$ cat src/rtl/cpu_io_pkg.sv
// Shared types and widths for the CPU switch front-end.
// Latency: n/a (declarations only).
// Backpressure: n/a.
package cpu_io_pkg;

    localparam int SW_W   = 8;
    localparam int OP_W   = 4;
    localparam int DATA_W = SW_W + OP_W;

    typedef enum logic [2:0] {
        ST_IDLE,
        ST_PRESS_WAIT,
        ST_FIRE,
        ST_HELD,
        ST_RELEASE_WAIT
    } btn_state_e;

endpackage

$ cat src/rtl/cpu_switch_conditioner_if.sv
// Board-pin side and CPU side signals of the switch conditioner.
// Latency: n/a (wiring only).
// Backpressure: none; the CPU consumes enable unconditionally.
interface cpu_switch_conditioner_if;
    import cpu_io_pkg::*;

    logic [SW_W-1:0] sw_raw;
    logic [OP_W-1:0] op_raw;
    logic            btn_go_raw;
    logic [SW_W-1:0] sw_out;
    logic [OP_W-1:0] op_out;
    logic            enable;
    logic            busy;

    // Drives the pins and watches the CPU-side outputs.
    modport master (
        output sw_raw, op_raw, btn_go_raw,
        input  sw_out, op_out, enable, busy
    );

    // The conditioner itself.
    modport slave (
        input  sw_raw, op_raw, btn_go_raw,
        output sw_out, op_out, enable, busy
    );

endinterface

$ cat src/rtl/debounce_vec.sv
// Two-flop synchroniser plus optional stable-level filter on a W-bit vector.
// Latency: 2 cycles (FILTER=0); 2 + DEBOUNCE_CYCLES + 1 cycles to move stable_o (FILTER=1).
// Backpressure: none; free-running on every cycle.
module debounce_vec #(
    parameter int W               = 1,
    parameter int DEBOUNCE_CYCLES = 16,
    parameter int CNT_W           = 20,
    parameter bit FILTER          = 1'b1
) (
    input  logic         clock,
    input  logic         reset_n,
    input  logic [W-1:0] raw_i,
    output logic [W-1:0] stable_o
);

    // The counter must hold DEBOUNCE_CYCLES-1 without wrapping; the release
    // path of the button FSM also needs DEBOUNCE_CYCLES >= 2.
    if (((DEBOUNCE_CYCLES >> CNT_W) != 0) || (DEBOUNCE_CYCLES < 2)) begin : g_bad_params
        $error("debounce_vec: CNT_W too narrow for DEBOUNCE_CYCLES, or DEBOUNCE_CYCLES < 2");
    end

    logic [W-1:0] meta_q;
    logic [W-1:0] sync_q;

    // Two-flop synchroniser for the asynchronous board inputs.
    always_ff @(posedge clock or negedge reset_n) begin
        if (!reset_n) begin
            meta_q <= '0;
            sync_q <= '0;
        end else begin
            meta_q <= raw_i;
            sync_q <= meta_q;
        end
    end

    if (FILTER) begin : g_filt
        localparam logic [CNT_W-1:0] CNT_LAST = CNT_W'(DEBOUNCE_CYCLES - 1);

        logic [W-1:0]     prev_q;
        logic [W-1:0]     stable_q;
        logic [W-1:0]     stable_d;
        logic [CNT_W-1:0] cnt_q;
        logic [CNT_W-1:0] cnt_d;

        // Count cycles the synchronised vector sits unchanged at a new value;
        // any change restarts the run, matching the stable level clears it.
        always_comb begin
            stable_d = stable_q;
            cnt_d    = '0;
            if (sync_q == stable_q) begin
                cnt_d = '0;
            end else if (sync_q != prev_q) begin
                cnt_d = '0;
            end else if (cnt_q == CNT_LAST) begin
                stable_d = sync_q;
                cnt_d    = '0;
            end else if (cnt_q != '1) begin
                cnt_d = cnt_q + CNT_W'(1);
            end else begin
                cnt_d = cnt_q;
            end
        end

        // Filter state registers.
        always_ff @(posedge clock or negedge reset_n) begin
            if (!reset_n) begin
                prev_q   <= '0;
                stable_q <= '0;
                cnt_q    <= '0;
            end else begin
                prev_q   <= sync_q;
                stable_q <= stable_d;
                cnt_q    <= cnt_d;
            end
        end

        assign stable_o = stable_q;
    end else begin : g_pass
        assign stable_o = sync_q;
    end

endmodule

$ cat src/rtl/cpu_switch_conditioner.sv
// Syncs/debounces switches and GO button; one enable per accepted press with a coherent snapshot.
// Latency: enable 2+DEBOUNCE_CYCLES+2 cycles after the GO rise; busy drops 2+DEBOUNCE_CYCLES after release.
// Backpressure: none; presses arriving while busy are absorbed by the FSM.
module cpu_switch_conditioner
    import cpu_io_pkg::*;
#(
    parameter int DEBOUNCE_CYCLES = 16,
    parameter int CNT_W           = 20
) (
    input  logic                     clock,
    input  logic                     reset_n,
    cpu_switch_conditioner_if.slave  io
);

    localparam logic [CNT_W-1:0] PRESS_LAST   = CNT_W'(DEBOUNCE_CYCLES - 1);
    // The low sample that moves HELD to RELEASE_WAIT is the first of the
    // stable-low run, so the wait state itself counts one fewer cycle.
    localparam logic [CNT_W-1:0] RELEASE_LAST = CNT_W'(DEBOUNCE_CYCLES - 2);

    logic [DATA_W-1:0] data_deb;
    logic              btn_sync;

    debounce_vec #(
        .W               (DATA_W),
        .DEBOUNCE_CYCLES (DEBOUNCE_CYCLES),
        .CNT_W           (CNT_W),
        .FILTER          (1'b1)
    ) u_data_deb (
        .clock    (clock),
        .reset_n  (reset_n),
        .raw_i    ({io.op_raw, io.sw_raw}),
        .stable_o (data_deb)
    );

    // Button is only synchronised here; its debounce lives in the FSM.
    debounce_vec #(
        .W               (1),
        .DEBOUNCE_CYCLES (DEBOUNCE_CYCLES),
        .CNT_W           (CNT_W),
        .FILTER          (1'b0)
    ) u_btn_sync (
        .clock    (clock),
        .reset_n  (reset_n),
        .raw_i    (io.btn_go_raw),
        .stable_o (btn_sync)
    );

    btn_state_e       state_q, state_d;
    logic [CNT_W-1:0] cnt_q, cnt_d;
    logic             fire;
    logic [1:0]       boot_q;
    logic             armed_q;
    logic [SW_W-1:0]  sw_q;
    logic [OP_W-1:0]  op_q;
    logic             en_q;

    // Next-state logic: press/release qualification with a shared saturating counter.
    always_comb begin
        state_d = state_q;
        cnt_d   = cnt_q;
        fire    = 1'b0;
        case (state_q)
            ST_IDLE: begin
                cnt_d = '0;
                if (btn_sync && armed_q) state_d = ST_PRESS_WAIT;
            end
            ST_PRESS_WAIT: begin
                if (!btn_sync) begin
                    state_d = ST_IDLE;
                    cnt_d   = '0;
                end else if (cnt_q == PRESS_LAST) begin
                    state_d = ST_FIRE;
                    cnt_d   = '0;
                end else if (cnt_q != '1) begin
                    cnt_d = cnt_q + CNT_W'(1);
                end
            end
            ST_FIRE: begin
                fire    = 1'b1;
                state_d = ST_HELD;
                cnt_d   = '0;
            end
            ST_HELD: begin
                cnt_d = '0;
                if (!btn_sync) state_d = ST_RELEASE_WAIT;
            end
            ST_RELEASE_WAIT: begin
                if (btn_sync) begin
                    state_d = ST_HELD;
                    cnt_d   = '0;
                end else if (cnt_q == RELEASE_LAST) begin
                    state_d = ST_IDLE;
                    cnt_d   = '0;
                end else if (cnt_q != '1) begin
                    cnt_d = cnt_q + CNT_W'(1);
                end
            end
            default: begin
                state_d = ST_IDLE;
                cnt_d   = '0;
            end
        endcase
    end

    // FSM state and counter registers.
    always_ff @(posedge clock or negedge reset_n) begin
        if (!reset_n) begin
            state_q <= ST_IDLE;
            cnt_q   <= '0;
        end else begin
            state_q <= state_d;
            cnt_q   <= cnt_d;
        end
    end

    // A button still held through reset must not fire: arm only after a
    // genuine low is seen once the synchroniser has refilled.
    always_ff @(posedge clock or negedge reset_n) begin
        if (!reset_n) begin
            boot_q  <= '0;
            armed_q <= 1'b0;
        end else begin
            boot_q  <= {boot_q[0], 1'b1};
            armed_q <= armed_q | (boot_q[1] & ~btn_sync);
        end
    end

    // Snapshot on FIRE only; enable follows one cycle later with data stable.
    always_ff @(posedge clock or negedge reset_n) begin
        if (!reset_n) begin
            sw_q <= '0;
            op_q <= '0;
            en_q <= 1'b0;
        end else begin
            en_q <= fire;
            if (fire) begin
                sw_q <= data_deb[SW_W-1:0];
                op_q <= data_deb[DATA_W-1:SW_W];
            end
        end
    end

    assign io.sw_out = sw_q;
    assign io.op_out = op_q;
    assign io.enable = en_q;
    assign io.busy   = (state_q != ST_IDLE);

endmodule

$ cat src/flat_wrapper.sv
// flat-port wrapper written by rule: the top's interface ports become plain ports
module cpu_switch_conditioner_flat import cpu_io_pkg::*;
#(
    parameter int DEBOUNCE_CYCLES = 16,
    parameter int CNT_W           = 20
)
  (clock, reset_n, io_sw_raw, io_op_raw, io_btn_go_raw, io_sw_out, io_op_out, io_enable, io_busy);
  cpu_switch_conditioner_if io_i ();
  input  logic clock;
  input  logic reset_n;
  input wire logic [$bits(io_i.sw_raw)-1:0] io_sw_raw;
  input wire logic [$bits(io_i.op_raw)-1:0] io_op_raw;
  input wire logic [$bits(io_i.btn_go_raw)-1:0] io_btn_go_raw;
  output wire logic [$bits(io_i.sw_out)-1:0] io_sw_out;
  output wire logic [$bits(io_i.op_out)-1:0] io_op_out;
  output wire logic [$bits(io_i.enable)-1:0] io_enable;
  output wire logic [$bits(io_i.busy)-1:0] io_busy;
  assign io_i.sw_raw = io_sw_raw;
  assign io_i.op_raw = io_op_raw;
  assign io_i.btn_go_raw = io_btn_go_raw;
  assign io_sw_out = io_i.sw_out;
  assign io_op_out = io_i.op_out;
  assign io_enable = io_i.enable;
  assign io_busy = io_i.busy;
  cpu_switch_conditioner #(.DEBOUNCE_CYCLES(DEBOUNCE_CYCLES), .CNT_W(CNT_W)) u_core (.clock(clock), .reset_n(reset_n), .io(io_i));
endmodule
$ cat config.mk
export PLATFORM = asap7
export DESIGN_NAME = cpu_switch_conditioner_flat
export DESIGN_NICKNAME = d
export VERILOG_FILES = /design/src/rtl/cpu_io_pkg.sv /design/src/rtl/cpu_switch_conditioner_if.sv /design/src/rtl/debounce_vec.sv /design/src/rtl/cpu_switch_conditioner.sv /design/src/flat_wrapper.sv
export SDC_FILE = /design/constraint.sdc
export NUM_CORES = 1
export LEC_CHECK = 0
export BUFFER_PORTS_ARGS = -buffer_cell BUFx2_ASAP7_75t_R
export CAP_MARGIN = 20
export CORE_ASPECT_RATIO = 1.4
export CORE_UTILIZATION = 50
export CORNER = WC
export DETAILED_ROUTE_END_ITERATION = 10
export PLACE_DENSITY = 0.69
export SKIP_CTS_REPAIR_TIMING = 1
export SYNTH_ARGS = -nofsm -noshare
export SYNTH_HDL_FRONTEND = slang
export SYNTH_SLANG_ARGS = --single-unit
$ cat constraint.sdc
# times in ps, capacitances in fF
create_clock -name clock -period 1560 [get_ports clock]
set_input_delay 0 -clock clock [delete_from_list [all_inputs] [get_ports clock]]
set_output_delay 0 -clock clock [all_outputs]
set_load 5 [all_outputs]
==> run metrics <==
status complete, no violations; RSZ-0062 raised after global routing no; NumNets Final 651; GRT Util Overall 6.56%; root buf cell BUFx4; Final period util 42.0%; Die Y 16.3 um; max-slew violation count 0; # clock sinks 109; worst-skew pair later-pin latency 105 ps; Worst Max-Slew Pin Slew 192 ps; post-synthesis simple-gate area fraction 17.3%; cell mode on critical path OR5x1; total CTS buffers 9; DR vias 4448; Yosys reg bits 109; syn avg cell area 0.167 um2; slowest CP cell DFFASRHQNx1; Pre-antenna DRT Iters 4; Crit. End Element flip-flop; share of the yosys chip area belonging to registers 56.5%; crit-path max FO 20; Yosys cell types 28; clock slew at reported path FFs 54 ps; ant diodes 0; wire length per cell 1.53 um; RR Endpoint u_core.u_data_deb.g_filt.cnt_q[12]; area leader, netlist DFFASRHQNx1; Startpoint Class flip-flop; DRT iter0 DRCs 176; num rows 52; Final Total Pwr 0.0000935 W; grt ovf 0; maximum vdd drop 0.522 mV; layout cell share with drive strength beyond 1 35.9%; setup TNS 0 ps; adder-cell area share of the yosys netlist 0%; Required @ worst endpoint 1634 ps; Initial Util 51.3%; HP Class in2async; clock skew after layout 11.4 ps; first-pass GRT wire length 1740 um; leading cell types by total area after synthesis DFFASRHQNx1 (56%), XOR2x2 (5.7%), OA21x2 (3.8%), AND2x2 (3.3%), INVx1 (3.3%); crit path DAT 730 ps; Final WS setup 904 ps; most numerous cell in the Yosys netlist DFFASRHQNx1; Power Dens Cells 1050 mW/mm2; r2r startpoint u_core.u_data_deb.g_filt.cnt_q[0]; via-per-instance ratio 5.97; Post-DP Area 81.2 um2; CP startpoint u_core.u_data_deb.g_filt.cnt_q[0]; Final HPWL DP 719 um; DIE WIDTH 12.2 um; relative slew slack 39.9%; clk buf depth 2; Fin. Hold Viols 0; largest family of logic cells by synthesized area simple AND/OR/NAND/NOR gates; area grow syn2layout 22.0%; # DRC 0; Core Area 143 um2; H-Tree Depth 3; r2r setup slk 904 ps; worst path cell trace OR4x2 -> OR4x1 -> OR5x1 -> NOR2x2 -> OR5x1 -> AND3x1; max-cap viol count 0; Mapped Cells 439; post-synthesis compound-gate area fraction 11.1%; pre-CTS setup slack 914 ps; peak per-stage delay on the critical path 128 ps; ys async rst share 100%; die area 199 um2; Top delay family on crit path simple AND/OR/NAND/NOR gates; Yosys top cell area share 56.5%; commonest cells in the netlist DFFASRHQNx1 (109), INVx1 (56), AND2x2 (28), OA21x2 (27), XOR2x2 (26); vias in the first global route 3960; Finished Layout Cells 745; synthesized area 73.1 um2; Fmax 1530 MHz; WS Path Type reg2reg; number of port buffers 28; post-route minimum period 656 ps; Post-synth top flop DFFASRHQNx1; CTS tree done; routability congestion estimate from global placement 0.540; R2R depth 6; wirelength, routed 1140 um; largest net degree at the start of global routing 68; Crit path buffers/inverters 0; post-route cell area 89.2 um2; boundary pin count 29; YS warnings 1; cell leakage power 893 nW; XOR/XNOR share of the synthesized area 8.99%; final setup vio count 0; post-route ant nets 0; Inst Count DP 660
==> through the flow <==
step / utilization, % / hold WS (ps)
2_1_floorplan: - / -28.2
6_report: 62.6 / 10.0
4_1_cts: 59.0 / -117
3_5_place_dp: 57.0 / 6.92
5_1_grt: 62.6 / 8.71
3_3_place_gp: 57.0 / 6.78
==> registers in the layout (all words and copies together), names as in the netlist, 4 cells and up <==
name and flops:
u_core.u_data_deb.stable_o 12, u_core.io.sw_out 8, u_core.u_data_deb.sync_q 12, u_core.u_data_deb.meta_q 12
u_core.cnt_q 20, u_core.u_data_deb.g_filt.prev_q 12, u_core.u_data_deb.g_filt.cnt_q 20, u_core.io.op_out 4
==> final cells by class <==
| cell class | instances | area [um2] |
|---|---|---|
| Tie cell | 110 | 4.81 |
| Inverter | 56 | 2.45 |
| Timing Repair Buffer | 99 | 7.36 |
| Clock buffer | 9 | 0.919 |
| Tap cell | 104 | 3.03 |
| Clock inverter | 7 | 1.97 |
| Sequential cell | 109 | 41.3 |
| Fill cell | 685 | 53.3 |
| Multi-Input combinational cell | 251 | 27.4 |
==> logic make-up (layout without fill, tap and decap cells) <==
logic type	Yosys count	after routing
other	1	110
buffers and inverters	78	171
XOR/XNOR	41	41
flip-flops	109	109
AND/OR/NAND/NOR	135	135
AO/OA/AOI/OAI	75	75
==> report_power, final <==
| part | leakage, nW | switching, W | internal [W] |
|---|---|---|---|
| combinational | 632 | 0.00000528 | 0.00000480 |
| sequential | 226 | 0.00000138 | 0.0000424 |
| clock | 35.5 | 0.0000264 | 0.0000124 |
| total | 893 | 0.0000331 | 0.0000595 |
==> how the worst max path moves through the flow <==
stage,endpoint,slack (ps),cells past startpoint
4_1_cts,u_core.u_data_deb.g_filt.cnt_q[12],906,6
3_3_place_gp,u_core.u_data_deb.g_filt.cnt_q[12],922,6
3_5_place_dp,u_core.u_data_deb.g_filt.cnt_q[12],914,6
6_report,u_core.u_data_deb.g_filt.cnt_q[12],904,6
2_1_floorplan,u_core.u_data_deb.g_filt.cnt_q[11],988,10
5_1_grt,u_core.u_data_deb.g_filt.cnt_q[12],881,6
==> worst register-to-register path, stage delays in order, from the launching register on <==
cell and delay, ps:
DFFASRHQNx1 128, OR4x2 97, OR4x1 98, OR5x1 128, NOR2x2 78, OR5x1 63, AND3x1 37
==> layer usage <==
metal / track usage, % / wire length (um) / vias up
M7: 0 / 0 / -
M1: - / - / 1728
M6: 0 / 0 / 0
M4: 1.74 / 70 / 21
M5: 2.26 / 25 / 0
M3: 14.0 / 641 / 185
M2: 14.0 / 404 / 2514
==> layout by cell type (no fill, tap or decap), types with 11 or more instances in the layout <==
master / count
TIEHIx1: 110
DFFASRHQNx1: 109
BUFx2: 96
INVx1: 56
AND2x2: 28
OA21x2: 27
XOR2x2: 26
NAND2x1: 23
OR3x1: 21
XNOR2x2: 15
AND4x1: 14
OAI21x1: 14
AND3x1: 13
AOI21x1: 12
OR4x1: 11
Power figures use the tool's default switching activity.
